--- src/rtl/daq_pkg.sv ---
`default_nettype none
// ============================================================================
// Module      : daq_pkg
// Description : Shared types and constants for the AD7606 DAQ read sequencer:
//               FSM state encoding, sample word width, header marker nibble
//               and a small helper used to size counters.
// Revision    : 1.0 - initial release
// ============================================================================
package daq_pkg;

  localparam int DAQ_WORD_W = 16;
  localparam logic [3:0] HEADER_MARKER = 4'hA;

  typedef enum logic [3:0] {
    S_IDLE    = 4'd0,
    S_CONV    = 4'd1,
    S_WAIT_HI = 4'd2,
    S_WAIT_LO = 4'd3,
    S_RD_LOW  = 4'd4,
    S_RD_HIGH = 4'd5,
    S_NEXT    = 4'd6,
    S_DONE    = 4'd7,
    S_ABORT   = 4'd8
  } state_t;

  function automatic int imax(input int a, input int b);
    return (a > b) ? a : b;
  endfunction

endpackage
`default_nettype wire

--- src/rtl/daq_read_sequencer_if.sv ---
`default_nettype none
// ============================================================================
// Module      : daq_read_sequencer_if
// Description : ADC bus and FIFO write port bundle for the DAQ read sequencer.
//   busy        ADC -> seq   asynchronous BUSY, one bit per ADC
//   db          ADC -> seq   shared 16-bit data bus
//   convst      seq -> ADC   conversion start, idle high
//   cs_n        seq -> ADC   active-low chip selects
//   rd_n        seq -> ADC   active-low read strobe
//   fifo_data   seq -> FIFO  write data
//   fifo_wrreq  seq -> FIFO  write strobe
//   fifo_wrfull FIFO -> seq  FIFO full
//   master = sequencer side, slave = ADC/FIFO side.
// Revision    : 1.0 - initial release
// ============================================================================
interface daq_read_sequencer_if #(
  parameter int ADC_COUNT = 4
) ();
  import daq_pkg::*;

  logic [ADC_COUNT-1:0]  busy;
  logic [DAQ_WORD_W-1:0] db;
  logic                  convst;
  logic [ADC_COUNT-1:0]  cs_n;
  logic                  rd_n;
  logic [DAQ_WORD_W-1:0] fifo_data;
  logic                  fifo_wrreq;
  logic                  fifo_wrfull;

  modport master (
    input  busy, db, fifo_wrfull,
    output convst, cs_n, rd_n, fifo_data, fifo_wrreq
  );

  modport slave (
    output busy, db, fifo_wrfull,
    input  convst, cs_n, rd_n, fifo_data, fifo_wrreq
  );
endinterface
`default_nettype wire

--- src/rtl/daq_busy_sync.sv ---
`default_nettype none
// ============================================================================
// Module      : daq_busy_sync
// Description : Two-flop synchroniser for the ADC BUSY lines plus OR / NOR
//               reduction.
//   clk_i, reset_i  clock and synchronous active-high reset
//   busy_async      raw BUSY inputs (ADC_COUNT bits)
//   any_busy        at least one synchronised BUSY is high
//   all_idle        all synchronised BUSY bits are low
// Revision    : 1.0 - initial release
// ============================================================================
module daq_busy_sync #(
  parameter int ADC_COUNT = 4
) (
  input  wire logic                 clk_i,
  input  wire logic                 reset_i,
  input  wire logic [ADC_COUNT-1:0] busy_async,
  output logic                      any_busy,
  output logic                      all_idle
);

  logic [ADC_COUNT-1:0] r_meta;
  logic [ADC_COUNT-1:0] r_sync;

  always_ff @(posedge clk_i) begin
    if (reset_i) begin
      r_meta <= '0;
      r_sync <= '0;
    end else begin
      r_meta <= busy_async;
      r_sync <= r_meta;
    end
  end

  assign any_busy = |r_sync;
  assign all_idle = ~|r_sync;

endmodule
`default_nettype wire

--- src/rtl/daq_read_sequencer.sv ---
`default_nettype none
// ============================================================================
// Module      : daq_read_sequencer
// Description : Frame controller for a bank of AD7606 ADCs on a shared bus.
//               Pulses CONVST, waits for BUSY high then low (with timeout),
//               then reads CHANNELS words from each ADC in turn and writes
//               them to the DAQ FIFO. Drops on FIFO full set a sticky overrun.
//   clk_i, reset_i     clock and synchronous active-high reset
//   en_i, trig_i       trigger enable and single-cycle frame start
//   bus (master)       ADC bus and FIFO write port
//   active_o, done_o   frame in progress / one-cycle completion pulse
//   overrun_o          sticky word-dropped flag
//   timeout_o          sticky busy-edge timeout flag
// Build option : DAQ_HEADER_EN - prefix every frame with {4'hA, frame_cnt}.
// Revision    : 1.0 - initial release
// ============================================================================
module daq_read_sequencer
  import daq_pkg::*;
#(
  parameter int ADC_COUNT         = 4,
  parameter int CHANNELS          = 8,
  parameter int RD_LOW_CYCLES     = 4,
  parameter int RD_HIGH_CYCLES    = 3,
  parameter int CONV_PULSE_CYCLES = 5,
  parameter int BUSY_TIMEOUT      = 1000
) (
  input  wire logic clk_i,
  input  wire logic reset_i,
  input  wire logic en_i,
  input  wire logic trig_i,
  daq_read_sequencer_if.master bus,
  output logic      active_o,
  output logic      done_o,
  output logic      overrun_o,
  output logic      timeout_o
);

  localparam int CNT_MAX = imax(imax(RD_LOW_CYCLES, RD_HIGH_CYCLES),
                                imax(CONV_PULSE_CYCLES, BUSY_TIMEOUT));
  localparam int CNT_W   = $clog2(CNT_MAX + 1);
  localparam int ADC_W   = (ADC_COUNT > 1) ? $clog2(ADC_COUNT) : 1;
  localparam int CH_W    = (CHANNELS > 1) ? $clog2(CHANNELS) : 1;

  state_t                r_state;
  logic [CNT_W-1:0]      r_cnt;
  logic [ADC_W-1:0]      r_adc;
  logic [CH_W-1:0]       r_ch;
  logic                  r_convst;
  logic [ADC_COUNT-1:0]  r_cs_n;
  logic                  r_rd_n;
  logic [DAQ_WORD_W-1:0] r_fifo_data;
  logic                  r_fifo_wrreq;
  logic                  r_active;
  logic                  r_done;
  logic                  r_overrun;
  logic                  r_timeout;
`ifdef DAQ_HEADER_EN
  logic [11:0]           r_frame_cnt;
`endif

  logic w_any_busy;
  logic w_all_idle;

  daq_busy_sync #(.ADC_COUNT(ADC_COUNT)) u_busy_sync (
    .clk_i      (clk_i),
    .reset_i    (reset_i),
    .busy_async (bus.busy),
    .any_busy   (w_any_busy),
    .all_idle   (w_all_idle)
  );

  always_ff @(posedge clk_i) begin
    if (reset_i) begin
      r_state      <= S_IDLE;
      r_cnt        <= '0;
      r_adc        <= '0;
      r_ch         <= '0;
      r_convst     <= 1'b1;
      r_cs_n       <= '1;
      r_rd_n       <= 1'b1;
      r_fifo_data  <= '0;
      r_fifo_wrreq <= 1'b0;
      r_active     <= 1'b0;
      r_done       <= 1'b0;
      r_overrun    <= 1'b0;
      r_timeout    <= 1'b0;
`ifdef DAQ_HEADER_EN
      r_frame_cnt  <= '0;
`endif
    end else begin
      r_fifo_wrreq <= 1'b0;
      r_done       <= 1'b0;
      case (r_state)
        S_IDLE: begin
          if (trig_i && en_i) begin
            r_state  <= S_CONV;
            r_active <= 1'b1;
            r_convst <= 1'b0;
            r_cnt    <= '0;
          end
        end
        S_CONV: begin
          if (r_cnt == CNT_W'(CONV_PULSE_CYCLES - 1)) begin
            r_convst <= 1'b1;
            r_cnt    <= '0;
            r_state  <= S_WAIT_HI;
          end else begin
            r_cnt <= r_cnt + 1'b1;
          end
        end
        S_WAIT_HI: begin
          // The first cycle here is the CONVST rise cycle, so the
          // timeout window is measured from that rise.
          if (w_any_busy) begin
            r_cnt   <= '0;
            r_state <= S_WAIT_LO;
          end else if (r_cnt == CNT_W'(BUSY_TIMEOUT - 1)) begin
            r_timeout <= 1'b1;
            r_state   <= S_ABORT;
          end else begin
            r_cnt <= r_cnt + 1'b1;
          end
        end
        S_WAIT_LO: begin
          if (w_all_idle) begin
            r_adc   <= '0;
            r_ch    <= '0;
            r_cnt   <= '0;
            r_cs_n  <= ~ADC_COUNT'(1);
            r_rd_n  <= 1'b0;
            r_state <= S_RD_LOW;
`ifdef DAQ_HEADER_EN
            // Header goes out while the first read strobe starts, so the
            // read phase timing is unchanged by the header.
            r_fifo_data <= {HEADER_MARKER, r_frame_cnt};
            if (bus.fifo_wrfull) r_overrun    <= 1'b1;
            else                 r_fifo_wrreq <= 1'b1;
`endif
          end else if (r_cnt == CNT_W'(BUSY_TIMEOUT - 1)) begin
            r_timeout <= 1'b1;
            r_state   <= S_ABORT;
          end else begin
            r_cnt <= r_cnt + 1'b1;
          end
        end
        S_RD_LOW: begin
          if (r_cnt == CNT_W'(RD_LOW_CYCLES - 1)) begin
            r_cnt       <= '0;
            r_rd_n      <= 1'b1;
            r_state     <= S_RD_HIGH;
            r_fifo_data <= bus.db;
            if (bus.fifo_wrfull) r_overrun    <= 1'b1;
            else                 r_fifo_wrreq <= 1'b1;
          end else begin
            r_cnt <= r_cnt + 1'b1;
          end
        end
        S_RD_HIGH: begin
          if (r_cnt == CNT_W'(RD_HIGH_CYCLES - 1)) begin
            r_cnt <= '0;
            if (r_ch == CH_W'(CHANNELS - 1)) begin
              r_cs_n  <= '1;
              r_state <= S_NEXT;
            end else begin
              r_ch    <= r_ch + 1'b1;
              r_rd_n  <= 1'b0;
              r_state <= S_RD_LOW;
            end
          end else begin
            r_cnt <= r_cnt + 1'b1;
          end
        end
        S_NEXT: begin
          if (r_adc == ADC_W'(ADC_COUNT - 1)) begin
            r_done  <= 1'b1;
            r_state <= S_DONE;
          end else begin
            r_adc   <= r_adc + 1'b1;
            r_ch    <= '0;
            r_cs_n  <= ~(ADC_COUNT'(1) << (r_adc + 1'b1));
            r_rd_n  <= 1'b0;
            r_state <= S_RD_LOW;
          end
        end
        S_DONE: begin
          r_active <= 1'b0;
`ifdef DAQ_HEADER_EN
          r_frame_cnt <= r_frame_cnt + 1'b1;
`endif
          r_state  <= S_IDLE;
        end
        S_ABORT: begin
          r_active <= 1'b0;
          r_state  <= S_IDLE;
        end
        default: r_state <= S_IDLE;
      endcase
    end
  end

  assign bus.convst     = r_convst;
  assign bus.cs_n       = r_cs_n;
  assign bus.rd_n       = r_rd_n;
  assign bus.fifo_data  = r_fifo_data;
  assign bus.fifo_wrreq = r_fifo_wrreq;
  assign active_o       = r_active;
  assign done_o         = r_done;
  assign overrun_o      = r_overrun;
  assign timeout_o      = r_timeout;

endmodule
`default_nettype wire

--- src/flat_wrapper.sv ---
// flat-port wrapper written by rule: the top's interface ports become plain ports
module daq_read_sequencer_flat import daq_pkg::*;
#(
  parameter int ADC_COUNT         = 4,
  parameter int CHANNELS          = 8,
  parameter int RD_LOW_CYCLES     = 4,
  parameter int RD_HIGH_CYCLES    = 3,
  parameter int CONV_PULSE_CYCLES = 5,
  parameter int BUSY_TIMEOUT      = 1000
)
  (clk_i, reset_i, en_i, trig_i, active_o, done_o, overrun_o, timeout_o, bus_busy, bus_db, bus_fifo_wrfull, bus_convst, bus_cs_n, bus_rd_n, bus_fifo_data, bus_fifo_wrreq);
  daq_read_sequencer_if #(.ADC_COUNT(ADC_COUNT)) bus_i ();
  input  wire logic clk_i;
  input  wire logic reset_i;
  input  wire logic en_i;
  input  wire logic trig_i;
  output logic active_o;
  output logic done_o;
  output logic overrun_o;
  output logic timeout_o;
  input wire logic [$bits(bus_i.busy)-1:0] bus_busy;
  input wire logic [$bits(bus_i.db)-1:0] bus_db;
  input wire logic [$bits(bus_i.fifo_wrfull)-1:0] bus_fifo_wrfull;
  output wire logic [$bits(bus_i.convst)-1:0] bus_convst;
  output wire logic [$bits(bus_i.cs_n)-1:0] bus_cs_n;
  output wire logic [$bits(bus_i.rd_n)-1:0] bus_rd_n;
  output wire logic [$bits(bus_i.fifo_data)-1:0] bus_fifo_data;
  output wire logic [$bits(bus_i.fifo_wrreq)-1:0] bus_fifo_wrreq;
  assign bus_i.busy = bus_busy;
  assign bus_i.db = bus_db;
  assign bus_i.fifo_wrfull = bus_fifo_wrfull;
  assign bus_convst = bus_i.convst;
  assign bus_cs_n = bus_i.cs_n;
  assign bus_rd_n = bus_i.rd_n;
  assign bus_fifo_data = bus_i.fifo_data;
  assign bus_fifo_wrreq = bus_i.fifo_wrreq;
  daq_read_sequencer #(.ADC_COUNT(ADC_COUNT), .CHANNELS(CHANNELS), .RD_LOW_CYCLES(RD_LOW_CYCLES), .RD_HIGH_CYCLES(RD_HIGH_CYCLES), .CONV_PULSE_CYCLES(CONV_PULSE_CYCLES), .BUSY_TIMEOUT(BUSY_TIMEOUT)) u_core (.clk_i(clk_i), .reset_i(reset_i), .en_i(en_i), .trig_i(trig_i), .bus(bus_i), .active_o(active_o), .done_o(done_o), .overrun_o(overrun_o), .timeout_o(timeout_o));
endmodule
--- config.mk ---
export PLATFORM = ihp-sg13g2
export DESIGN_NAME = daq_read_sequencer_flat
export DESIGN_NICKNAME = d
export VERILOG_FILES = /design/src/rtl/daq_pkg.sv /design/src/rtl/daq_read_sequencer_if.sv /design/src/rtl/daq_busy_sync.sv /design/src/rtl/daq_read_sequencer.sv /design/src/flat_wrapper.sv
export SDC_FILE = /design/constraint.sdc
export NUM_CORES = 1
export LEC_CHECK = 0
export ABC_CLOCK_PERIOD_IN_PS = 1300
export BUFFER_PORTS_ARGS = -buffer_cell sg13g2_buf_2
export CAP_MARGIN = 5
export CORE_MARGIN = 30
export CORE_UTILIZATION = 45
export CTS_CLUSTER_SIZE = 4
export DETAILED_ROUTE_END_ITERATION = 7
export PLACE_DENSITY = 0.76
export SLEW_MARGIN = 40
export SYNTH_ARGS = -nofsm -noshare
export SYNTH_HDL_FRONTEND = slang
export SYNTH_HIERARCHICAL = 1
export SYNTH_SLANG_ARGS = --single-unit
--- constraint.sdc ---
create_clock -name clk_i -period 1.3 [get_ports clk_i]
set_input_delay 0.065 -clock clk_i [delete_from_list [all_inputs] [get_ports clk_i]]
set_output_delay 0.065 -clock clk_i [all_outputs]
set_load 0.005 [all_outputs]
==> results of run 1 <==
[tightest hold or removal path, stage by stage]
cell            delay (ps)
sg13g2_buf_2           100
sg13g2_or2_1            90
sg13g2_a21oi_1          30
[per-stage QoR]
step / power [mW] / instances / setup slack (ps)
2_1_floorplan: 2.434 / 368 / 59.13
3_3_place_gp: 2.521 / 449 / 49.11
3_5_place_dp: 2.527 / 449 / 1.597
4_1_cts: 3.162 / 480 / 1.025
5_1_grt: 3.281 / 487 / -29.65
6_report: 3.177 / 487 / 49.98
[registers in the layout (all words and copies together), names as in the netlist, 2 cells and up]
signal / cells
u_core/bus.fifo_data: 16
u_core/r_cnt: 10
u_core/bus.cs_n: 4
u_core/r_state: 4
u_core/u_busy_sync/r_meta: 4
u_core/u_busy_sync/r_sync: 4
u_core/r_ch: 3
u_core/r_adc: 2
[kinds of logic (layout without fill, tap and decap cells)]
| logic type | count (synthesis) | after routing | share of synthesized area, % |
|---|---|---|---|
| xor gates and xnor gates | 1 | 1 | 0.2864 |
| and+or+nand+nor | 145 | 145 | 26.10 |
| DFF | 54 | 54 | 52.20 |
| AOI/OAI and AO/OA | 83 | 83 | 16.15 |
| muxes | 1 | 1 | 0.3580 |
| other | 2 | 54 | 0.2864 |
| buffers and inverters | 30 | 149 | 4.619 |
[cell type report]
type | instances | area, um2
sequential | 54 | 2651
tie | 54 | 391.9
multi-input combinational | 230 | 2230
fill | 593 | 4413
timing repair buffer | 126 | 1285
clock buffer | 9 | 130.6
inverter | 12 | 65.32
clock inverter | 2 | 10.89
[power breakdown]
group / internal [mW] / switching (mW) / total, mW
Combinational: 0.146 / 0.151 / 0.297
Sequential: 2.25 / 0.0180 / 2.27
Clock: 0.260 / 0.352 / 0.612
Total: 2.66 / 0.521 / 3.18
[per-layer routing]
| metal | track usage (%) | wire length [um] | up-vias |
|---|---|---|---|
| Metal5 | 0 | 13 | - |
| Metal4 | 0.1439 | 695 | 5 |
| Metal3 | 7.226 | 4142 | 142 |
| Metal2 | 15.19 | 6463 | 1276 |
| Metal1 | - | - | 1436 |
[worst paths after layout]
kind / depth (start not counted) / from / slack (ps) / endpoint
max: 6 / u_core/u_busy_sync/r_sync[2]$_SDFF_PP0_ / 50 / u_core/r_cnt[0]$_SDFFE_PP0P_
min reg2reg: 1 / u_core/u_busy_sync/r_meta[0]$_SDFF_PP0_ / 260 / u_core/u_busy_sync/r_sync[0]$_SDFF_PP0_
min: 3 / reset_i / 80 / u_core/r_cnt[1]$_SDFFE_PP0P_
max reg2reg: 6 / u_core/u_busy_sync/r_sync[2]$_SDFF_PP0_ / 50 / u_core/r_cnt[0]$_SDFFE_PP0P_
[cells in the final DEF (no fill, tap or decap), types with 2 or more instances in the layout]
master / synthesis / layout
sg13g2_a21o_1: 6 / 6
sg13g2_a21oi_1: 49 / 47
sg13g2_a21oi_2: 0 / 2
sg13g2_a221oi_1: 7 / 7
sg13g2_a22oi_1: 3 / 3
sg13g2_and2_1: 8 / 8
sg13g2_and3_1: 3 / 3
sg13g2_and4_1: 6 / 4
sg13g2_and4_2: 2 / 4
sg13g2_buf_1: 9 / 39
sg13g2_buf_2: 5 / 60
sg13g2_buf_4: 4 / 12
sg13g2_buf_8: 0 / 3
sg13g2_dfrbpq_1: 54 / 51
sg13g2_dfrbpq_2: 0 / 3
sg13g2_dlygate4sd3_1: 0 / 21
sg13g2_inv_1: 12 / 14
sg13g2_nand2_1: 54 / 53
sg13g2_nand2b_1: 7 / 6
sg13g2_nand3_1: 4 / 4
sg13g2_nand3b_1: 5 / 5
sg13g2_nand4_1: 10 / 10
sg13g2_nor2_1: 15 / 13
sg13g2_nor2_2: 0 / 2
sg13g2_nor2b_1: 12 / 10
sg13g2_nor2b_2: 0 / 2
sg13g2_nor3_1: 10 / 9
sg13g2_nor4_1: 4 / 3
sg13g2_nor4_2: 2 / 3
sg13g2_o21ai_1: 18 / 18
sg13g2_or2_1: 2 / 2
sg13g2_tiehi: 2 / 54
[what timing repair did]
action / in CTS / in global routing
pin swaps: 0 / 13
gates resized for setup: 1 / 21
endpoints found under the setup margin: 1 / 39
setup buffers: 0 / 6
endpoints found under the hold margin: 20 / 1
hold buffers: 20 / 1
==> impl_metrics.tcl, run 1 <==
set metrics [dict create \
    cp-start-kind "register" \
    synthFlopType "sg13g2_dfrbpq_1" \
    cp_cell_sequence "or4_1 > nand2b_1 > and4_2 > nand2_1 > and2_1 > a221oi_1" \
    worstSetupEndpointType "register" \
    area_growth_pct 33.48 \
    die_height_um 166.1 \
    post_synth_main_area_contributors "sg13g2_dfrbpq_1 (52%), sg13g2_a21oi_1 (8.8%), sg13g2_nand2_1 (7.7%)" \
    vdd_ir_drop_max_mv 3.738 \
    worst_path_clk_slew_ps 50 \
    final.setup.tns_ps 0 \
    timing.critical_path.arrival_ps 1330 \
    globalRouteOverflowTotal 0 \
    timing.final.max_slew_violations 0 \
    syn-cell-area_um2 5068 \
    clockRootBuffer "sg13g2_buf_4" \
    share_of_the_clock_period_used_by_the_worst_path_after_layout_pct 96.16 \
    antenna_found_initial 0 \
    crit_buf_inv 0 \
    final-setup-viol-count 0 \
    synth_commonest_cells "sg13g2_dfrbpq_1 (54), sg13g2_nand2_1 (54), sg13g2_a21oi_1 (49)" \
    instance_count_of_the_mapped_netlist 316 \
    placementRows 28 \
    gp_weighted_congestion 0.5140 \
    postSynthAreaPerCell_um2 16.04 \
    fp.dieArea_um2 27600 \
    detail_route.iter0.violations 194 \
    worstHoldPathType "input port to register" \
    number_of_global_route_vias_before_repair 2714 \
    drt_wirelength_um 11320 \
    synth-seq-area-share_pct 52.20 \
    critical-path-max-stage-delay_ps 230 \
    synth-warning-count 5 \
    cellPowerDensity_nw_per_um2 469.6 \
    insertion_delay_ps 240 \
    stdcell_area_um2 6764 \
    drt_pass1_iterations 4 \
    critPathKind "register to register" \
    fp.dieW_um 166.1 \
    drv_fanout 0 \
    initial_core_util_pct 45.34 \
    grt_pass1_wl_um 17160 \
    route.detailed.wl_per_inst_um 23.23 \
    timing.critical_path.fanout_max 3 \
    total_leakage_power_nw 309.3 \
    remaining_antenna_violation_count_after_routing 0 \
    outcome "complete, no violations" \
    slew-limit-headroom_pct 89.66 \
    detailroute.via_count 2859 \
    clock-skew-final_ps 9.638 \
    number_of_well_taps 0 \
    grt_setup_unrepaired "true" \
    final.hold.worst_slack_ps 83.98 \
    clock_tree.htree_level_count 3 \
    drc 0 \
    vias_per_cell 5.871 \
    critPathSlowestCell "sg13g2_or4_1" \
    pin_count_of_the_biggest_net_entering_global_routing 9 \
    grt_util_all_layers_pct 5.401 \
    num_antenna_cells 0 \
    synth_top_area_share_pct 52.20 \
    synthDistinctLibCells 29 \
    min_period_ps 1250 \
    post_dp_cell_area_um2 6142 \
    io-pin-count 52 \
    cts_tree "built" \
    cts_sinks 54 \
    synth_top_area_cell "sg13g2_dfrbpq_1" \
    io_buffers 51 \
    fmax_ghz 0.8000 \
    dp_hpwl_um 8354 \
    required_ps 1380 \
    max_slew.worst_pin.slew_ps 259.2 \
    tritoncts_buffers 9 \
    finish.net_count 512 \
    hold_viol 0 \
    cp_top_family "simple AND/OR/NAND/NOR gates" \
    number_of_max_cap_violations 0 \
    core-area_um2 11180 \
    register_bit_total_from_synthesis 54 \
    cts-root-to-sink-buffers 2 \
    layout.core_utilization_pct 60.52 \
    drive_above_1_share_pct 19.30 \
]
Power figures use the tool's default switching activity.
==> inputs of run 2 (changes only) <==
--- a/config.mk
+++ b/config.mk
@@ -6,4 +6,5 @@
 export NUM_CORES = 1
 export LEC_CHECK = 0
+export ABC_AREA = 1
 export ABC_CLOCK_PERIOD_IN_PS = 1300
 export BUFFER_PORTS_ARGS = -buffer_cell sg13g2_buf_2
==> constraint.sdc (replaced) <==
create_clock -name clk_i -period 1.3 [get_ports clk_i]
set_input_delay 0.13 -clock clk_i [delete_from_list [all_inputs] [get_ports clk_i]]
set_output_delay 0.13 -clock clk_i [all_outputs]
set_load 0.005 [all_outputs]
==> impl_metrics.tcl, run 2 <==
set metrics [dict create \
    outcome "complete, no violations" \
    cp_cell_sequence "nand2_2 > nor3_2 > buf_1 > nand2b_1 > nand3_1 > buf_4 > nand2b_1 > nand2_1 > nand2_1" \
    grt_setup_unrepaired "true" \
    pin_count_of_the_biggest_net_entering_global_routing 9 \
    synth_top_area_cell "sg13g2_dfrbpq_1" \
    final.setup.tns_ps 0 \
    detail_route.iter0.violations 124 \
    area_fraction_in_compound_gates_after_synthesis_pct 11.49 \
    route.detailed.wl_per_inst_um 20.40 \
    gp_weighted_congestion 0.4818 \
    stdcell_area_um2 6251 \
    min_period_ps 1205 \
    max_slew.worst_pin.slew_ps 209.0 \
    post_dp_cell_area_um2 6040 \
    finish.net_count 516 \
    synth-warning-count 5 \
    synthFlopType "sg13g2_dfrbpq_1" \
    remaining_antenna_violation_count_after_routing 0 \
    critPathKind "register to register" \
    clockRootBuffer "sg13g2_buf_4" \
    critical_path.reg2reg.endpoint "u_core/bus.cs_n[0]$_SDFFE_PP1P_" \
    globalRouteOverflowTotal 0 \
    hold_viol 0 \
    largest_register_ffs 16 \
    crit-reg2reg-launch "u_core/r_state[2]$_SDFFE_PP0P_" \
    grt_util_all_layers_pct 4.874 \
    cp-start-kind "register" \
    clock_tree.htree_level_count 3 \
    grt_pass1_wl_um 15590 \
    instance_count_of_the_mapped_netlist 364 \
    dp_hpwl_um 8317 \
    final-setup-viol-count 0 \
    cts_sinks 54 \
    synth_top_area_share_pct 51.56 \
    vias_per_cell 5.149 \
    critical-path-max-stage-delay_ps 270 \
    area_growth_pct 21.82 \
    vdd_ir_drop_max_mv 6.107 \
    clock-skew-final_ps 8.797 \
    timing.critical_path.fanout_max 5 \
    syn-cell-area_um2 5131 \
    total_leakage_power_nw 335.6 \
    fp.dieW_um 166.8 \
    antenna_found_initial 0 \
    fp.dieArea_um2 27820 \
    ff_to_ff_setup_slack_ps 90 \
    worst_path_clk_slew_ps 50 \
    fmax_ghz 0.8295 \
    worstSetupEndpointType "register" \
    share_of_the_clock_period_used_by_the_worst_path_after_layout_pct 92.73 \
    num_antenna_cells 0 \
    cts_tree "built" \
    worstHoldPathType "input port to register" \
    number_of_global_route_vias_before_repair 2449 \
    post_synth_main_area_contributors "sg13g2_dfrbpq_1 (52%), sg13g2_nand2_1 (10%), sg13g2_a21oi_1 (7.4%)" \
    synth_comb_area_leader "simple AND/OR/NAND/NOR gates" \
    synth_xor_xnor_area_share_pct 0.5658 \
    slew-limit-headroom_pct 91.67 \
    drt_wirelength_um 10020 \
    io-pin-count 52 \
    yosysMostFrequentCell "sg13g2_nand2_1" \
    cellPowerDensity_nw_per_um2 591.2 \
    n_fill_cell 645 \
    io_buffers 51 \
    layout_common_cells "sg13g2_nand2_1 (71), sg13g2_buf_2 (56), sg13g2_tiehi (54)" \
    die_height_um 166.8 \
    drv_fanout 0 \
    number_of_well_taps 0 \
    required_ps 1420 \
    synthDistinctLibCells 23 \
    tritoncts_buffers 9 \
    worst_hold_path.endpoint "u_core/u_busy_sync/r_meta[0]$_SDFF_PP0_" \
    timing.critical_path.arrival_ps 1330 \
    drive_above_1_share_pct 20.16 \
    initial_core_util_pct 45.70 \
    fin_total_pwr_mw 3.695 \
    timing.final.max_slew_violations 0 \
    insertion_delay_ps 240 \
    yosys-mux-area-fraction_pct 0 \
    placementRows 28 \
    number_of_max_cap_violations 0 \
    detailroute.via_count 2528 \
    synth_commonest_cells "sg13g2_nand2_1 (74), sg13g2_dfrbpq_1 (54), sg13g2_inv_1 (49)" \
    drc 0 \
    min_from "bus_busy[0]" \
    postSynthAreaPerCell_um2 14.10 \
    drt_pass1_iterations 4 \
    critPathSlowestCell "sg13g2_dfrbpq_1" \
    synth-seq-area-share_pct 51.56 \
    register_bit_total_from_synthesis 54 \
    cts-root-to-sink-buffers 2 \
    ff2ff_path_depth 9 \
    holdPathStages 2 \
    layout.cells.most_common "sg13g2_nand2_1" \
    core-area_um2 11230 \
    yosys.area_share.simple_pct 28.43 \
]
[run 2: changes by cell type after synthesis, sizes merged, moves of 6 or more]
cell    before  now
nand2       54   80
nor2        15   48
a21oi       49   42
and2         8    1
nand4       10    2
inv         12   55
nor4         6    0
nand3        4   14
buf         18    8
a221oi       7    0
a21o         6    0
and4         8    0
[run 2: kinds of logic after synthesis]
kind of cell           count (synthesis)
AND/OR/NAND/NOR                      178
AO/OA/AOI/OAI                         65
buffers and inverters                 63
flip-flops                            54
XOR/XNOR                               2
other                                  2
[run 2: area by class of cell]
cell class              count  area, um2  area share (%)
inverters                  55      319.3           5.109
multi-input cells         245       2101           33.61
repair buffers             72      647.7           10.36
clock inverters             2      10.89          0.1742
flip-flops and latches     54       2649           42.38
tie cells                  54      391.9           6.270
clock buffers               9      130.6           2.090
[run 2: timing repair]
item	CTS	global route
setup buffers	0	1
resized for setup	0	14
hold buffers	0	1
endpoints found under the hold margin	0	1
setup endpoints to repair	0	24
[run 2: critical path: cells and delay by family (launching register included)]
family | cells | cell delay [ps]
simple gates | 7 | 570
flops | 1 | 270
buf+inv | 2 | 240
[run 2: how the worst max path moves through the flow]
stage,slack [ps],endpoint,cells past startpoint,from
after global placement,80,u_core/bus.fifo_data[5]$_SDFFE_PP0P_,10,u_core/r_state[1]$_SDFFE_PP0P_
after CTS,7,u_core/bus.fifo_data[1]$_SDFFE_PP0P_,10,u_core/r_state[1]$_SDFFE_PP0P_
final,90,u_core/bus.cs_n[0]$_SDFFE_PP1P_,9,u_core/r_state[2]$_SDFFE_PP0P_
after floorplan,250,u_core/bus.cs_n[0]$_SDFFE_PP1P_,9,u_core/r_state[3]$_SDFFE_PP0P_
after global routing,-20,u_core/bus.fifo_data[0]$_SDFFE_PP0P_,10,u_core/r_state[1]$_SDFFE_PP0P_
after detailed placement,30,u_core/bus.fifo_data[1]$_SDFFE_PP0P_,10,u_core/r_state[1]$_SDFFE_PP0P_
[run 2: metal layers]
layer | track usage, % | routed length [um] | up-vias
Metal1 | - | - | 1377
Metal2 | 14.34 | 6324 | 1084
Metal5 | 0 | 12 | -
Metal3 | 6.120 | 3353 | 65
Metal4 | 0 | 327 | 2
[run 2: stage by stage]
| step | setup WS, ps | hold WS, ps | std cells | util [%] |
|---|---|---|---|---|
| 3_3_place_gp | 84.56 | 248.1 | 478 | 53.80 |
| 6_report | 94.52 | 41.08 | 491 | 55.67 |
| 4_1_cts | 6.552 | 4.353 | 489 | 55.06 |
| 2_1_floorplan | 254.9 | 182.8 | 416 | - |
| 3_5_place_dp | 30.15 | 254.3 | 478 | 53.80 |
| 5_1_grt | -18.59 | 13.01 | 491 | 55.67 |
[run 2: report_power, final]
group / internal, mW / switching, mW / total (mW)
logic: 0.264 / 0.419 / 0.683
clock network: 0.260 / 0.353 / 0.614
registers: 2.35 / 0.0507 / 2.40
==> inputs of run 3 (changes only) <==
- CORE_MARGIN: 30 -> 20
==> impl_metrics.tcl, run 3 (synthesis gave the netlist of run 2 again) <==
set metrics [dict create \
    cp_common_cell "sg13g2_nand2_1" \
    cp-start-kind "register" \
    cts-root-to-sink-buffers 2 \
    clock-skew-final_ps 9.184 \
    fmax_ghz 0.8406 \
    seqPwrFrac_pct 65.1 \
    io-pin-count 52 \
    tritoncts_buffers 9 \
    share_of_the_clock_period_used_by_the_worst_path_after_layout_pct 91.51 \
    grt_setup_unrepaired "false" \
    num_antenna_cells 0 \
    detail_route.iter0.violations 105 \
    worstSetupEndpointType "register" \
    cp_cell_sequence "nand2_2 > nor3_2 > buf_2 > buf_1 > nor2b_1 > nor2_1 > nand2_1 > nand2_1 > nand2_1 > nor2b_1" \
    final.setup.tns_ps 0 \
    timing.final.max_slew_violations 0 \
    placementRows 27 \
    timing.critical_path.arrival_ps 1310 \
    antenna_found_initial 0 \
    p_switching_mw 0.8093 \
    worst_path_clk_slew_ps 50 \
    remaining_antenna_violation_count_after_routing 0 \
    finish.net_count 520 \
    min_period_ps 1190 \
    vdd_ir_drop_max_mv 11.85 \
    metal3_wirelength_um 3372 \
    register_area_um2 2649 \
    worst_hold_path.endpoint "u_core/u_busy_sync/r_meta[3]$_SDFF_PP0_" \
    layout_common_cells "sg13g2_nand2_1 (72), sg13g2_buf_2 (54), sg13g2_tiehi (54)" \
    grt_pass1_wl_um 14900 \
    core-area_um2 10880 \
    drt_wirelength_um 9282 \
    grtUsagemetal2_pct 17.45 \
    gp_weighted_congestion 0.4862 \
    cts_tree "built" \
    n_fill_cell 610 \
    route.layer.metal2.wl_um 5547 \
    holdPathStages 2 \
    route.detailed.wl_per_inst_um 18.75 \
    drt_pass1_iterations 4 \
    setup_slack_ps 110.3 \
    number_of_well_taps 0 \
    cellPowerDensity_nw_per_um2 587.0 \
    cts_sinks 54 \
    required_ps 1430 \
    power_switching_share_pct 21.93 \
    drive_above_1_share_pct 19.60 \
    critical_path.reg2reg.endpoint "u_core/r_state[0]$_SDFFE_PP0P_" \
    drc 0 \
    worstHoldPathType "input port to register" \
    grt_most_used_layer "Metal2" \
    clock_tree.htree_level_count 3 \
    drv_fanout 0 \
    grt.metal4_usage_pct 0 \
    globalRouteOverflowTotal 0 \
    min_from "bus_busy[3]" \
    power.share.combinational_pct 18.6 \
    power.share.clock_pct 16.4 \
    ff2ff_path_depth 10 \
    layout.core_utilization_pct 57.81 \
    critPathSlowestCell "sg13g2_dfrbpq_1" \
    io_buffers 51 \
    crit-reg2reg-launch "u_core/r_state[2]$_SDFFE_PP0P_" \
    layout.cells.most_common "sg13g2_nand2_1" \
    initial_core_util_pct 47.18 \
    number_of_max_cap_violations 0 \
    grt_util_all_layers_pct 6.088 \
    detailroute.via_count 2519 \
    critPathKind "register to register" \
    area_growth_pct 22.52 \
    clockRootBuffer "sg13g2_buf_4" \
    slew-limit-headroom_pct 92.70 \
    total_leakage_power_nw 313.5 \
    internal_power_mw 2.881 \
    outcome "complete, no violations" \
    die_height_um 146.8 \
    final-setup-viol-count 0 \
    vias_per_cell 5.089 \
    pin_count_of_the_biggest_net_entering_global_routing 9 \
    preCtsSetupSlack_ps 41.28 \
    number_of_global_route_vias_before_repair 2499 \
    hold_viol 0 \
    grt_util_metal3_pct 8.100 \
    timing.critical_path.fanout_max 5 \
    max_slew.worst_pin.slew_ps 183.0 \
    dp_hpwl_um 7485 \
    wl_metal4_um 342 \
    critical-path-max-stage-delay_ps 260 \
    fp.dieW_um 146.8 \
    ff_to_ff_setup_slack_ps 110 \
    largest_register_ffs 16 \
    fp.dieArea_um2 21540 \
    insertion_delay_ps 240 \
    multi_input_comb_area_um2 2092 \
]
-- run 3: cell types whose count changed in the layout (fill, tap and decap cells not counted) --
cell and change:
sg13g2_buf_1 +3, sg13g2_buf_4 +3, sg13g2_buf_2 -2, sg13g2_a21oi_1 +1
sg13g2_a21oi_2 -1, sg13g2_inv_1 +1, sg13g2_inv_2 -1, sg13g2_nand2_1 +1
sg13g2_nand2_2 -1
-- run 3: per-stage QoR --
stage	instances	cell area (um2)	hold slack (ps)	power (mW)
detailed placement	480	6055	250.0	3.089
global placement	480	6055	248.4	3.076
CTS	491	6196	5.177	3.696
floorplan	416	5509	182.8	2.888
finish	495	6287	47.65	3.690
global route	495	6287	14.91	3.859
-- run 3: how the worst max path moves through the flow --
stage | start | slack, ps | cells after the start | to
finish | u_core/r_state[2]$_SDFFE_PP0P_ | 110 | 10 | u_core/r_state[0]$_SDFFE_PP0P_
global route | u_core/r_cnt[1]$_SDFFE_PP0P_ | 8 | 10 | u_core/r_cnt[8]$_SDFFE_PP0P_
CTS | u_core/r_state[3]$_SDFFE_PP0P_ | 20 | 10 | u_core/bus.fifo_data[13]$_SDFFE_PP0P_
detailed placement | u_core/r_state[1]$_SDFFE_PP0P_ | 40 | 10 | u_core/bus.fifo_data[13]$_SDFFE_PP0P_
global placement | u_core/r_state[1]$_SDFFE_PP0P_ | 110 | 10 | u_core/bus.fifo_data[8]$_SDFFE_PP0P_
floorplan | u_core/r_state[3]$_SDFFE_PP0P_ | 250 | 9 | u_core/bus.cs_n[0]$_SDFFE_PP1P_
-- run 3: what timing repair did --
action / CTS / global route
setup buffers: 0 / 3
hold buffers: 0 / 1
endpoints found under the hold margin: 0 / 1
setup endpoints to repair: 0 / 21
gates resized for setup: 0 / 12
-- run 3: cell type report --
type	instances	area share, %
Tie cell	54	6.234
Clock buffer	9	2.078
Multi-Input combinational cell	245	33.28
Sequential cell	54	42.14
Clock inverter	2	0.1732
Timing Repair Buffer	76	11.05
Inverter	55	5.051
-- run 3: worst max-delay path, delay by kind of cell, from the launching register on --
| kind | cells | cell delay, ps |
|---|---|---|
| buffers and inverters | 2 | 210 |
| flip-flops | 1 | 260 |
| AND/OR/NAND/NOR | 8 | 610 |
-- run 3: metal layers --
layer | up-vias | part of all wire [%]
Metal5 | - | 0.23
Metal4 | 2 | 3.7
Metal3 | 54 | 36
Metal2 | 1079 | 60
Metal1 | 1384 | -
-- run 3: power by group through the flow --
stage,logic [mW],clock network (mW),registers (mW)
after detailed placement,0.657,0,2.43
after CTS,0.662,0.636,2.40
after floorplan,0.469,0,2.42
after global routing,0.760,0.692,2.41
after global placement,0.647,0,2.43
final,0.685,0.604,2.40
